`config.mk`:
```
export PLATFORM = asap7
export DESIGN_NAME = multi_4_row_bypass
export DESIGN_NICKNAME = d
export VERILOG_FILES = /design/src/rtl/multi_4_row_bypass.sv
export SDC_FILE = /design/constraint.sdc
export NUM_CORES = 1
export LEC_CHECK = 0
export BUFFER_PORTS_ARGS = -buffer_cell BUFx4_ASAP7_75t_R
export CAP_MARGIN = 10
export CORE_AREA = 0.5 0.5 7.2 7.4
export CORNER = TC
export DETAILED_ROUTE_END_ITERATION = 8
export DIE_AREA = 0 0 7.7 7.9
export PLACE_DENSITY = 0.57
export SYNTH_ARGS = -nofsm -noshare
export SYNTH_HDL_FRONTEND = slang
export SYNTH_SLANG_ARGS = --single-unit
```
`constraint.sdc`:
```
# times in ps, capacitances in fF
create_clock -name clk -period 670 [get_ports clk]
set_input_delay 0 -clock clk [delete_from_list [all_inputs] [get_ports clk]]
set_output_delay 0 -clock clk [all_outputs]
set_load 5 [all_outputs]
```
`src/rtl/multi_4_row_bypass.sv`:
```
// Unsigned 4x4 row-bypassing array multiplier with a registered 8-bit product.
// Each adder row whose multiplier bit is 0 has its operands forced to zero,
// so it does not toggle, and a mux passes the previous running sum straight through.
// Ports:
//   clk       rising-edge clock
//   rst_n     asynchronous active-low reset
//   in_valid  qualifies a and b this cycle
//   a         multiplicand (4 bits, unsigned)
//   b         multiplier (4 bits, unsigned); b[i] enables row i
//   pro       registered product (8 bits)
//   out_valid pro holds a new product

// One-bit full adder.
module multi_4_row_bypass_fa (
    input  logic x,
    input  logic y,
    input  logic ci,
    output logic s,
    output logic co
);
    assign s  = x ^ y ^ ci;
    assign co = (x & y) | (ci & (x ^ y));
endmodule

// One ripple row of four full adders plus its bypass mux.
// Adds a to the running sum when en is set; otherwise it forwards the running
// sum shifted down by one (the same result as adding zero).
module multi_4_row_bypass_row (
    input  logic [3:0] a,
    input  logic [3:0] sum_in,
    input  logic       en,
    output logic       lsb,
    output logic [3:0] sum_out
);
    logic [3:0] op_a;
    logic [3:0] op_s;
    logic [3:0] fa_sum;
    logic       c1;
    logic       c2;
    logic       c3;
    logic       cout;
    logic [4:0] add_res;
    logic [4:0] row_out;

    // Operand gating keeps a bypassed row quiet.
    assign op_a = en ? a : 4'h0;
    assign op_s = en ? sum_in : 4'h0;

    multi_4_row_bypass_fa u_fa0 (.x(op_a[0]), .y(op_s[0]), .ci(1'b0), .s(fa_sum[0]), .co(c1));
    multi_4_row_bypass_fa u_fa1 (.x(op_a[1]), .y(op_s[1]), .ci(c1),   .s(fa_sum[1]), .co(c2));
    multi_4_row_bypass_fa u_fa2 (.x(op_a[2]), .y(op_s[2]), .ci(c2),   .s(fa_sum[2]), .co(c3));
    multi_4_row_bypass_fa u_fa3 (.x(op_a[3]), .y(op_s[3]), .ci(c3),   .s(fa_sum[3]), .co(cout));

    assign add_res = {cout, fa_sum};

    // Bypass: previous sum bits pass unchanged, carry-in position becomes 0.
    assign row_out = en ? add_res : {1'b0, sum_in};

    assign lsb     = row_out[0];
    assign sum_out = row_out[4:1];
endmodule

// Top: row 0 is a plain AND row, rows 1..3 are bypassable adder rows.
module multi_4_row_bypass (
    input  logic       clk,
    input  logic       rst_n,
    input  logic       in_valid,
    input  logic [3:0] a,
    input  logic [3:0] b,
    output logic [7:0] pro,
    output logic       out_valid
);
    localparam int unsigned AW = 4;
    localparam int unsigned PW = 2 * AW;

    logic [AW-1:0] pp0;
    logic [AW-1:0] run0;
    logic [AW-1:0] run1;
    logic [AW-1:0] run2;
    logic [AW-1:0] run3;
    logic          lsb1;
    logic          lsb2;
    logic          lsb3;
    logic [PW-1:0] pro_c;

    assign pp0  = a & {AW{b[0]}};
    assign run0 = {1'b0, pp0[AW-1:1]};

    multi_4_row_bypass_row u_row1 (.a(a), .sum_in(run0), .en(b[1]), .lsb(lsb1), .sum_out(run1));
    multi_4_row_bypass_row u_row2 (.a(a), .sum_in(run1), .en(b[2]), .lsb(lsb2), .sum_out(run2));
    multi_4_row_bypass_row u_row3 (.a(a), .sum_in(run2), .en(b[3]), .lsb(lsb3), .sum_out(run3));

    // Final row's running sum forms the top nibble.
    assign pro_c = {run3, lsb3, lsb2, lsb1, pp0[0]};

    // Output register: capture on in_valid, hold otherwise.
    always_ff @(posedge clk or negedge rst_n) begin
        if (!rst_n) begin
            pro       <= '0;
            out_valid <= 1'b0;
        end else begin
            if (in_valid) begin
                pro <= pro_c;
            end
            out_valid <= in_valid;
        end
    end
endmodule

```
### After elaboration in Yosys (flattened, before gate mapping)

Index checks and enable logic that the tools add are counted.

| cells by class | value |
|---|---|
| mux-type cells | 9 |
| bitwise logic cells | 52 |

Operators with widths:

| kind | count |
|---|---|
| $and 1x1->1 | 20 |
| $mux 4 | 5 |
| $xor 1x1->1 | 20 |
| $mux 5 | 3 |
| $or 1x1->1 | 9 |
| $and 4x4->4 | 1 |
| $mux 3 | 1 |
| $and 1x1->1 const B | 1 |
| $xor 1x1->1 const B | 1 |

| word-level totals | value |
|---|---|
| bits in registers | 9 |
| output and inout port bits | 9 |
| word-level logic and storage cells | 63 |

### Logic depth before layout (Yosys ltp)

Gate-level depths: netlist of the first run.

| depth | value |
|---|---|
| depth after elaboration | 28 |
| depth in mapped cells | 11 |
| depth with buffers taken out | 10 |

### Cells and area by module

A second synthesis of the first run with hierarchy kept.

| unflattened totals | value |
|---|---|
| cell total of the unflattened synthesis | 136 |
| area total of the unflattened synthesis | 15.338 µm² |

Modules (own cells, without submodules):

| module | times used | cells each | area an instance (µm²) |
|---|---|---|---|
| multi_4_row_bypass | 1 | 40 | 5.672 |
| multi_4_row_bypass_row | 3 | 20 | 1.822 |
| multi_4_row_bypass_fa | 12 | 3 | 0.350 |

### Worst setup path before layout of the first run

OpenSTA, ideal clock, no wires.

| timing | value |
|---|---|
| path type | input port to flip-flop |
| from | input a[3] |
| to | register pro[6] |
| library setup time | 8.7 ps |
| arrival time | 344.5 ps |
| path slack | 316.8 ps |
| stages | 11 |
| cells stage by stage | BUFx3 AND2x2 AO21x2 AOI211x1 XNOR2x2 AO22x1 OA21x2 OA211x2 OA31x2 OR4x1 AO32x1 |

| between the ends | value |
|---|---|
| longest elaborated chain between the ends | 19 |
| elaborated cells between the ends (all ways) | 46 |
| those cells by class | mux (9); bitwise (37) |

RTL lines:

| what | RTL line | text |
|---|---|---|
| from (decl) | 68 | `input logic [3:0] a,` |
| $and 4x4->4 | 86 | `assign pp0 = a & {AW{b[0]}};` |
| $mux 3 | 47 | `assign op_s = en ? sum_in : 4'h0;` |
| $xor 1x1->1 | 21, 22 |  |
| $and 1x1->1 / $xor 1x1->1 (equally long branches) | 22, 21 |  |
| $or 1x1->1 / $mux 5 (equally long branches) | 22, 57 |  |
| $xor 1x1->1 / $mux 4 (equally long branches) | 21, 47 |  |
| $mux 5 / $xor 1x1->1 (equally long branches) | 57, 21, 22 |  |
| $mux 4 / $and 1x1->1 (equally long branches) | 47, 22 |  |
| [... 3 more ...] | n/a |  |
| $mux 4 / $xor 1x1->1 (equally long branches) | 47, 21 |  |
| $xor 1x1->1 / $mux 5 (equally long branches) | 22, 57 |  |
| $and 1x1->1 / $mux 4 (equally long branches) | 22, 47 |  |
| $or 1x1->1 / $xor 1x1->1 (equally long branches) | 22 | `assign co = (x & y) \| (ci & (x ^ y));` |
| $and 1x1->1 | 22 |  |
| $or 1x1->1 | 22 |  |
| $xor 1x1->1 | 21 | `assign s = x ^ y ^ ci;` |
| $mux 5 (*) | 57 | `assign row_out = en ? add_res : {1'b0, sum_in};` |
| to (signal assigned) | 103 | `pro <= pro_c;` |
| to (decl) | 70 | `output logic [7:0] pro,` |

Mark *: on every way between the ends. The rest lies on a longest branch, timed or not.
A chain may end at the register's enable or synchronous reset.

### Final worst setup path of the first run

| timing | value |
|---|---|
| from | input a[1] |
| to | register pro[6] |

| between the ends | value |
|---|---|
| longest elaborated chain between the ends | 21 |
| elaborated cells between the ends (all ways) | 49 |
| those cells by class | mux (9); bitwise (40) |

RTL lines:

| what | RTL line |
|---|---|
| $and 4x4->4 | 86 |
| $mux 3 | 47 |
| $and 1x1->1 (2 in series) | 22 |
| $or 1x1->1 | 22 |
| $and 1x1->1 / $xor 1x1->1 (equally long branches) | 22, 21 |
| $or 1x1->1 / $mux 5 (equally long branches) | 22, 57 |
| $xor 1x1->1 / $mux 4 (equally long branches) | 21, 47 |
| $mux 5 / $xor 1x1->1 (equally long branches) | 57, 21, 22 |
| [... 4 more ...] | n/a |
| $mux 4 / $xor 1x1->1 (equally long branches) | 47, 21 |
| $xor 1x1->1 / $mux 5 (equally long branches) | 22, 57 |
| $and 1x1->1 / $mux 4 (equally long branches) | 22, 47 |
| $or 1x1->1 / $xor 1x1->1 (equally long branches) | 22 |
| $and 1x1->1 | 22 |
| $or 1x1->1 | 22 |
| $xor 1x1->1 | 21 |
| $mux 5 (*) | 57 |

Marks and branches as above.

==> qor_table.md, run 1 <==
| Item | Reported |
|:---|:---|
| Startpoint of the worst-slack reg-to-reg timing path | pro[7] |
| CTS H-tree depth | 1 |
| Grt total ovfl | 0 |
| Switching component of the power | 0.0242 mW |
| Core footprint | 44.8 µm² |
| Worst hold slack | 10.3 ps |
| Synthesized area | 17.1 µm² |
| Total setup violations reported at the end of the flow | 0 |
| Post-Place Worst Slack | 278 ps |
| Synthesized area per cell | 0.119 µm² |
| Required time reported for the critical path endpoint | 702 ps |
| Total inserted antenna cells | 0 |
| Overall via count from detail_route | 1364 |
| Part of the total power dissipated in combinational logic | 0.547 |
| Hold Vio Cnt, Final | 0 |
| Switching power as a share of total power | 0.397 |
| Clock network power share | 0.187 |
| Worst-case clock skew | 0 ps |
| Sinks on Clock Net | 9 |
| Most frequently used cell type in the post-synthesis netlist | INVx1_ASAP7_75t_R |
| Worst-Skew Late Latency | 38 ps |
| Reg power frac | 0.266 |
| Residual DRC | 0 |
| Setup TNS Final | 0 ps |
| Post-Syn Instances | 144 |
| Synth async-reset ratio | 1.00 |
| Sum of net half-perimeters after detailed placement | 242 µm |
| Clock tree from TritonCTS | done |
| Total CTS buffers | 3 |
| Setup slack of the critical path after layout | 317 ps |
| Root buffer cell | BUFx2_ASAP7_75t_R |
| Reg2reg end | pro[7] |
| Headroom to the max-slew limit | 0.742 |
| Register-to-Register Path Depth | 3 |
| #FFs+latches synth | 9 |
| Leading post-synthesis cells by cell area | DFFASRHQNx1_ASAP7_75t_R, OA21x2_ASAP7_75t_R, NAND2x1_ASAP7_75t_R, AND2x2_ASAP7_75t_R, INVx1_ASAP7_75t_R |
| Maximum root-to-sink buffer count | 2 |
| Ratio of cells with drive above 1 in the final layout | 0.392 |
| Power per Cell Area | 2950 nW/µm² |
| Synth Warn # | 1 |
| Critical Path Start Type | input port |
| Cell types with the highest counts after synthesis | INVx1_ASAP7_75t_R, NAND2x1_ASAP7_75t_R, OA21x2_ASAP7_75t_R |
| Maximum fanout along the worst path | 16 |
| Pin count of the biggest net entering global routing | 17 |
| Cell row count | 25 |
| Chip Height | 7.90 µm |
| Detail-routed net length per standard cell | 1.36 µm |
| Detailed Route WL | 301 µm |
| Critical path type | in2reg |
| Final standard cell count with taps included and fillers excluded | 221 |
| Length of the first detailed-routing pass in iterations | 2 |
| Port bufs | 19 |
| Count of buffers added by post-CTS timing repair for setup | 0 |
| Die outline width | 7.70 µm |
| Overall routing resource usage | 0.0647 |
| Fraction of the cycle the final worst path needs | 0.527 |
| Most used flip-flop cell after synthesis | DFFASRHQNx1_ASAP7_75t_R |
| Register-to-Register Setup Slack | 529 ps |
| Post-layout utilization of the core | 0.460 |
| Maximum clock frequency | 2830 MHz |
| Max-Cap Viols | 0 |
| Via count of the first global-routing pass | 1269 |
| Hold Path Class | in2async |
| Worst slew pin tran | 82.6 ps |
| Cts repair resizes | 0 |
| Area overhead of the layout relative to synthesis | 20.7% |
| Effective utilization at floorplan | 0.381 |
| Global placement routability congestion | 0.499 |
| Post-synth top area cell | DFFASRHQNx1_ASAP7_75t_R |
| Share of synthesized area occupied by flip-flops and latches | 0.200 |
| Number of vias per cell after detailed routing | 6.17 |
| Global-route wire length before repair | 509 µm |
| Drt initial violations | 20 |
| Fin nets | 183 |
| Number of routed nets with antenna violations | 0 |
| Static leakage | 14.6 nW |
| Result of the run | completed |
| Cell-internal power | 0.0367 mW |
| Portion of synthesized cell area occupied by the leading cell type | 0.200 |
| Fin crit period | 353 ps |
| Setup repair after global routing missed its margin | no |
| Final Max Tran Viols | 0 |
| Worst IR Drop VDD | 0.762 mV |
| Top-level I/O count | 20 |
| Total Die Area | 60.8 µm² |
| Number of placed instances, taps included | 212 |
| CTS clk-pin slew, worst paths | 17 ps |
| Worst setup EP type | flip-flop |
| Arrival time of the worst setup path | 385 ps |
| Distinct cell type count of the synthesized netlist | 32 |
[critical path, stage by stage]
cell                  delay [ps]
BUFx4_ASAP7_75t_R             34
AOI21x1_ASAP7_75t_R           23
OA211x2_ASAP7_75t_R           39
AOI211x1_ASAP7_75t_R          44
XNOR2x2_ASAP7_75t_R           48
AO22x1_ASAP7_75t_R            31
OA21x2_ASAP7_75t_R            26
OA211x2_ASAP7_75t_R           39
OA31x2_ASAP7_75t_R            31
OR4x1_ASAP7_75t_R             38
AO32x1_ASAP7_75t_R            29
[flip-flops by register name, indices dropped and copies added (netlist names)]
signal,flops
pro,8
out_valid,1
[how the worst max path moves through the flow]
stage          cells past startpoint  start  endpoint  slack (ps)
2_1_floorplan                     11   a[3]    pro[6]         317
3_3_place_gp                      11   a[1]    pro[6]         283
3_5_place_dp                      11   a[1]    pro[6]         278
4_1_cts                           11   a[1]    pro[6]         319
5_1_grt                           11   a[1]    pro[6]         308
6_report                          11   a[1]    pro[6]         317
[through the flow]
stage / power, mW / area, µm²
detailed placement: 0.0494 / 20.0
global route: 0.0633 / 20.6
global placement: 0.0492 / 20.0
finish: 0.0609 / 20.6
CTS: 0.0610 / 20.6
floorplan: 0.0429 / 17.4
[routing by layer]
| layer | GRT usage | share of wire | wire, µm |
|---|---|---|---|
| M4 | 0.0160 | 0.080 | 24 |
| M5 | 0.00756 | 0.023 | 7 |
| M3 | 0.144 | 0.52 | 156 |
| M2 | 0.140 | 0.38 | 113 |
| M6 | 0 | 0 | 0 |
| M7 | 0 | 0 | 0 |
[power groups by stage]
stage,clock [mW],sequential (mW),combinational [mW]
6_report,0.0114,0.0162,0.0333
5_1_grt,0.0122,0.0163,0.0347
4_1_cts,0.0114,0.0162,0.0334
3_5_place_dp,0,0.0165,0.0329
3_3_place_gp,0,0.0165,0.0327
2_1_floorplan,0,0.0164,0.0265
[layout by cell type (no fill, tap or decap)]
master	count
AND2x2_ASAP7_75t_R	10
AND2x4_ASAP7_75t_R	1
AND3x1_ASAP7_75t_R	5
AND4x1_ASAP7_75t_R	8
AO211x2_ASAP7_75t_R	2
AO21x1_ASAP7_75t_R	6
AO21x2_ASAP7_75t_R	1
AO22x1_ASAP7_75t_R	1
AO31x2_ASAP7_75t_R	2
AO32x1_ASAP7_75t_R	1
AOI211x1_ASAP7_75t_R	1
AOI21x1_ASAP7_75t_R	3
AOI22x1_ASAP7_75t_R	2
BUFx2_ASAP7_75t_R	9
BUFx4_ASAP7_75t_R	19
DFFASRHQNx1_ASAP7_75t_R	9
INVx1_ASAP7_75t_R	19
NAND2x1_ASAP7_75t_R	12
NAND3x1_ASAP7_75t_R	2
NOR2x1_ASAP7_75t_R	4
NOR3x1_ASAP7_75t_R	1
OA211x2_ASAP7_75t_R	5
OA21x2_ASAP7_75t_R	11
OA221x2_ASAP7_75t_R	1
OA31x2_ASAP7_75t_R	2
OAI21x1_ASAP7_75t_R	6
OR3x1_ASAP7_75t_R	7
OR4x1_ASAP7_75t_R	7
OR5x1_ASAP7_75t_R	1
TIEHIx1_ASAP7_75t_R	9
XNOR2x2_ASAP7_75t_R	4
[layout make-up]
| class | instances | area (µm²) |
|---|---|---|
| inverters | 19 | 0.831 |
| flip-flops and latches | 9 | 3.41 |
| multi-input cells | 106 | 11.9 |
| well taps | 50 | 1.46 |
| tie cells | 9 | 0.394 |
| fillers | 240 | 24.2 |
| clock buffers | 4 | 0.292 |
| repair buffers | 24 | 2.30 |
[timing repair]
item,CTS,global route
endpoints found under the hold margin,10,0
hold buffers,5,0
endpoints found under the setup margin,0,0
[kinds of logic (layout without fill, tap and decap cells)]
family	after synthesis	in the layout	share of synthesized area
flops	9	9	0.200
other cells	1	9	0.00256
xor+xnor	4	4	0.0375
compound gates	44	44	0.334
simple gates	58	58	0.328
buf+inv	28	47	0.0990
Power figures use the tool's default switching activity.
==> inputs of run 2 (changes only) <==
Clock period 670 ps to 330 ps, I/O delays scaled along.
==> qor_table.md, run 2 (synthesis results as in run 1) <==
| Item | Reported |
|:---|:---|
| Result of the run | completed |
| Cell-internal power | 0.0827 mW |
| Detail-routed net length per standard cell | 1.34 µm |
| Switching power as a share of total power | 0.383 |
| Dominant delay contributor by cell family on the critical path | simple AND/OR/NAND/NOR gates |
| Chip Height | 7.90 µm |
| Global placement routability congestion | 0.510 |
| Total setup violations reported at the end of the flow | 0 |
| Core footprint | 44.8 µm² |
| Number of vias per cell after detailed routing | 5.95 |
| Drt initial violations | 18 |
| Sum of net half-perimeters after detailed placement | 288 µm |
| Area overhead of the layout relative to synthesis | 36.9% |
| Detailed Route WL | 337 µm |
| Required time reported for the critical path endpoint | 350 ps |
| Maximum clock frequency | 3120 MHz |
| Length of the first detailed-routing pass in iterations | 2 |
| Global-route wire length before repair | 584 µm |
| Fin nets | 213 |
| Dpl cell area | 22.7 µm² |
| Setup slack of the critical path after layout | 9.77 ps |
| CTS H-tree depth | 1 |
| Port bufs | 19 |
| Total CTS buffers | 3 |
| Root buffer cell | BUFx2_ASAP7_75t_R |
| Cell row count | 25 |
| Reg power frac | 0.246 |
| Final Max Tran Viols | 0 |
| Sinks on Clock Net | 9 |
| CTS clk-pin slew, worst paths | 17 ps |
| Worst path cell trace | BUFx4, BUFx3, NAND2x1, OAI21x1, AND2x2, AND4x1, OR4x1, NOR3x1, AND3x1, OA31x2, OA211x2, OA21x2 |
| M4 Wirelength | 20 µm |
| Worst hold slack | 9.88 ps |
| Worst IR Drop VDD | 0.747 mV |
| Buffering stage count on the worst path with inverters included | 2 |
| Hold Vio Cnt, Final | 0 |
| Most frequent cells in the layout | BUFx3_ASAP7_75t_R, BUFx4_ASAP7_75t_R, INVx1_ASAP7_75t_R |
| Pin count of the biggest net entering global routing | 14 |
| Total Die Area | 60.8 µm² |
| Worst-Skew Late Latency | 38 ps |
| Static leakage | 18.2 nW |
| Effective utilization at floorplan | 0.381 |
| Register with the highest flop count | pro |
| Setup repair after global routing missed its margin | no |
| Number of placed instances, taps included | 242 |
| Power per Cell Area | 5730 nW/µm² |
| Overall via count from detail_route | 1493 |
| M3 wire len | 179 µm |
| Max-Cap Viols | 0 |
| Headroom to the max-slew limit | 0.841 |
| Largest registers | pro: 8 flops, out_valid: 1 flops |
| Worst-case clock skew | 0 ps |
| Final standard cell count with taps included and fillers excluded | 251 |
| Ratio of cells with drive above 1 in the final layout | 0.498 |
| Top-level I/O count | 20 |
| Die outline width | 7.70 µm |
| Critical Path Start Type | input port |
| M2 wire length | 126 µm |
| Switching component of the power | 0.0513 mW |
| Post-Place Worst Slack | -29.4 ps |
| Total inserted antenna cells | 0 |
| Part of the total power dissipated in combinational logic | 0.584 |
| Leading cell type in the layout, fill and taps excluded | BUFx3_ASAP7_75t_R |
| Fraction of the cycle the final worst path needs | 0.970 |
| Hold Path Class | in2async |
| Maximum root-to-sink buffer count | 2 |
| Maximum fanout along the worst path | 6 |
| Number of routed nets with antenna violations | 0 |
| Grt total ovfl | 0 |
| Arrival time of the worst setup path | 341 ps |
| Fin crit period | 320 ps |
| Via count of the first global-routing pass | 1409 |
| Count of buffers added by post-CTS timing repair for setup | 0 |
| Worst setup EP type | flip-flop |
| Clock network power share | 0.171 |
| Worst slew pin tran | 50.8 ps |
| Maximum single-stage delay on the critical path | 41 ps |
| Number of flip-flops in the largest register | 8 |
| Clock tree from TritonCTS | done |
| Overall routing resource usage | 0.0764 |
| Residual DRC | 0 |
| Cell with the largest stage delay on the worst path | AND3x1_ASAP7_75t_R |
| Design area | 23.4 µm² |
| Critical path type | in2reg |
## run 2: power by group through the flow
stage | clock (mW) | combinational [mW] | sequential, mW
floorplan | 0 | 0.0551 | 0.0332
global placement | 0 | 0.0769 | 0.0334
detailed placement | 0 | 0.0773 | 0.0335
CTS | 0.0231 | 0.0784 | 0.0330
global route | 0.0243 | 0.0817 | 0.0332
finish | 0.0229 | 0.0782 | 0.0329
## run 2: worst paths after layout
check	start	endpoint	slack, ps	cells past startpoint
max	b[0]	pro[7]	10	12
min	rst_n	pro[2]	10	4
max reg2reg	pro[7]	pro[7]	188	3
min reg2reg	pro[6]	pro[6]	68	2
max in group asynchronous	rst_n	pro[7]	305	4
min in group clk	b[3]	pro[7]	13	3
## run 2: repair_timing
action,CTS,global route
resized for setup,0,1
endpoints found under the hold margin,10,0
hold buffers,5,0
setup endpoints to repair,0,1
## run 2: final cells by class
type                            instances  area (µm²)
Multi-Input combinational cell        106        12.0
Sequential cell                         9        3.41
Fill cell                             268        21.4
Tap cell                               50        1.46
Inverter                               19       0.846
Clock buffer                            4       0.292
Tie cell                                9       0.394
Timing Repair Buffer                   54        4.99
## run 2: per-layer routing
layer | up-vias | track usage | share of wire
M1 | 618 | - | -
M2 | 794 | 0.164 | 0.37
M3 | 68 | 0.169 | 0.53
M4 | 13 | 0.00696 | 0.059
M5 | 0 | 0.0249 | 0.033
M6 | 0 | 0 | 0
M7 | - | 0 | 0
## run 2: through the flow
stage,setup TNS (ps),power (mW),util
floorplan,-16.1,0.0883,-
global placement,-74.2,0.110,0.506
detailed placement,-81.0,0.111,0.506
CTS,0,0.135,0.521
global route,0,0.139,0.522
finish,0,0.134,0.522
## run 2: worst register-to-register path: cells and delay by family (launching register included)
| kind | cells | stage delay [ps] |
|---|---|---|
| DFF | 1 | 65 |
| AOI/OAI and AO/OA | 2 | 44 |
| and+or+nand+nor | 1 | 19 |
==> inputs of run 3 (changes only) <==
Settings changed: CORE_AREA 0.5 0.5 7.2 7.4 to 0.8 0.8 7.5 7.7, DIE_AREA 0 0 7.7 7.9 to 0 0 8.3 8.5, PLACE_DENSITY 0.57 to 0.6, SETUP_SLACK_MARGIN set to 30.0.
Clock period 330 ps to 260 ps, I/O delays scaled along.
==> qor_table.md, run 3 (synthesis results as in run 1) <==
| Item | Reported |
|:---|:---|
| Result of the run | complete, but fails checks |
| Violations in the final reports | negative setup slack |
| Critical path type | in2reg |
| Static leakage | 22.1 nW |
| Reg2reg end | pro[7] |
| Leading cell type in the layout, fill and taps excluded | BUFx3_ASAP7_75t_R |
| Global placement routability congestion | 0.549 |
| Busiest grt layer | M3 |
| Register-to-Register Setup Slack | 118 ps |
| Worst path cell trace | BUFx12f, AND2x2, AO21x2, AOI211x1, BUFx6f, XNOR2x2, AO22x2, OA21x2, OA211x2, OA21x2, OR4x1, AO32x1 |
| Global-route wire length before repair | 632 µm |
| Residual DRC | 0 |
| Worst setup EP type | flip-flop |
| Area occupied by multi-input gates | 12.4 µm² |
| Maximum single-stage delay on the critical path | 38 ps |
| Most frequent cells in the layout | BUFx3_ASAP7_75t_R, INVx1_ASAP7_75t_R, BUFx4_ASAP7_75t_R |
| Sum of net half-perimeters after detailed placement | 297 µm |
| Cell row count | 25 |
| Buffering stage count on the worst path with inverters included | 2 |
| Clock tree from TritonCTS | done |
| Worst slew pin tran | 52.4 ps |
| Sinks on Clock Net | 9 |
| Grt total ovfl | 0 |
| CTS clk-pin slew, worst paths | 18 ps |
| Top-level I/O count | 20 |
| Setup slack of the critical path after layout | -35.6 ps |
| Die outline width | 8.30 µm |
| Count of fill cells added during filler insertion | 246 |
| Global Route M3 Usage | 0.157 |
| Root buffer cell | BUFx2_ASAP7_75t_R |
| Area overhead of the layout relative to synthesis | 51.2% |
| Hold Path Class | in2async |
| Hold Vio Cnt, Final | 0 |
| Total Die Area | 70.6 µm² |
| Number of vias per cell after detailed routing | 5.98 |
| Setup repair after global routing missed its margin | yes |
| Total CTS buffers | 3 |
| Cell with the largest stage delay on the worst path | OA211x2_ASAP7_75t_R |
| Fraction of the cycle the final worst path needs | 1.14 |
| Detail-routed net length per standard cell | 1.39 µm |
| Register-to-Register Path Depth | 3 |
| Largest registers | pro: 8 flops, out_valid: 1 flops |
| Number of flip-flops in the largest register | 8 |
| Worst IR Drop VDD | 1.55 mV |
| Detailed Route WL | 362 µm |
| Max-Cap Viols | 0 |
| CTS H-tree depth | 1 |
| Drt initial violations | 34 |
| Effective utilization at floorplan | 0.381 |
| Maximum clock frequency | 3380 MHz |
| Fin nets | 223 |
| M4 Resource Use GR | 0.00895 |
| Core footprint | 44.8 µm² |
| Total inserted antenna cells | 0 |
| Maximum root-to-sink buffer count | 2 |
| Ratio of cells with drive above 1 in the final layout | 0.545 |
| Post-Place Worst Slack | -99.1 ps |
| Global routing usage on M2 | 0.138 |
| Dominant delay contributor by cell family on the critical path | compound AO/OA/AOI/OAI gates |
| Power per Cell Area | 7120 nW/µm² |
| Maximum fanout along the worst path | 8 |
| Library cell appearing most often on the critical path | OA21x2_ASAP7_75t_R |
| Headroom to the max-slew limit | 0.836 |
| Port bufs | 19 |
| Chip Height | 8.50 µm |
| Length of the first detailed-routing pass in iterations | 2 |
| Register cell area after layout | 3.41 µm² |
| Worst-case clock skew | 0 ps |
| Startpoint of the worst-slack reg-to-reg timing path | pro[7] |
| Overall routing resource usage | 0.0689 |
| Critical Path Start Type | input port |
| Number of routed nets with antenna violations | 0 |
| Final Max Tran Viols | 0 |
| Register with the highest flop count | pro |
| Post-layout utilization of the core | 0.576 |
| Worst-Skew Late Latency | 39 ps |
| Arrival time of the worst setup path | 328 ps |
| Stages on worst setup path | 12 |
| Pin count of the biggest net entering global routing | 14 |
| Total setup violations reported at the end of the flow | 4 |
| Via count of the first global-routing pass | 1564 |
| Fin crit period | 296 ps |
| Overall via count from detail_route | 1561 |
| Required time reported for the critical path endpoint | 293 ps |
run 3: cell count changes in the layout (fill, tap and decap cells not counted):
cell,previous run,this run
BUFx4f_ASAP7_75t_R,0,2
BUFx4_ASAP7_75t_R,19,13
BUFx6f_ASAP7_75t_R,1,10
BUFx12f_ASAP7_75t_R,0,4
INVx1_ASAP7_75t_R,18,17
BUFx3_ASAP7_75t_R,29,30
INVx2_ASAP7_75t_R,1,2
NAND2x2_ASAP7_75t_R,1,5
AND2x2_ASAP7_75t_R,10,8
NAND2x1_ASAP7_75t_R,11,7
AND2x4_ASAP7_75t_R,1,3
run 3: metal layers:
metal  part of all wire  wire length [µm]  vias up
M5                0.047                17        0
M3                 0.55               198       54
M6                    0                 0        0
M4                0.033                12       15
M2                 0.37               133      854
M7                    0                 0        -
M1                    -                 -      638
run 3: how the worst max path moves through the flow:
stage               slack (ps)  startpoint      to
CTS                        -37        b[0]  pro[6]
global placement           -95        a[2]  pro[6]
floorplan                  -81        a[0]  pro[6]
global route               -44        a[2]  pro[6]
finish                     -36        a[2]  pro[6]
detailed placement         -99        a[3]  pro[6]
run 3: what timing repair did:
item                       CTS  global route
pin swaps                   22             6
setup buffers                3             0
setup endpoints to repair    4             4
hold endpoints to repair    10             0
hold buffers                 5             0
gates resized for setup     33             2
run 3: tightest hold or removal path, delay by kind of cell:
kind | cells | cell delay, ps
buffers and inverters | 4 | 80
run 3: cell type report:
class,count,area share
inverters,19,0.0333
flip-flops and latches,9,0.132
multi-input cells,106,0.479
well taps,50,0.0564
tie cells,9,0.0152
repair buffers,64,0.273
clock buffers,4,0.0113
run 3: through the flow:
step	cell area (µm²)	hold WS, ps	cells	setup TNS [ps]	power (mW)
2_1_floorplan	17.8	-21.2	152	-267	0.112
3_3_place_gp	23.3	2.36	249	-344	0.143
3_5_place_dp	23.3	2.56	249	-358	0.144
4_1_cts	25.7	9.17	261	-114	0.183
5_1_grt	25.8	9.37	261	-142	0.191
6_report	25.8	10.0	261	-108	0.184
run 3: where the power goes:
group | internal [mW] | switching, mW | total [mW] | leakage [nW]
clock | 0.0155 | 0.0144 | 0.0299 | 0.273
combinational | 0.0601 | 0.0522 | 0.112 | 20.2
sequential | 0.0393 | 0.00243 | 0.0417 | 1.56
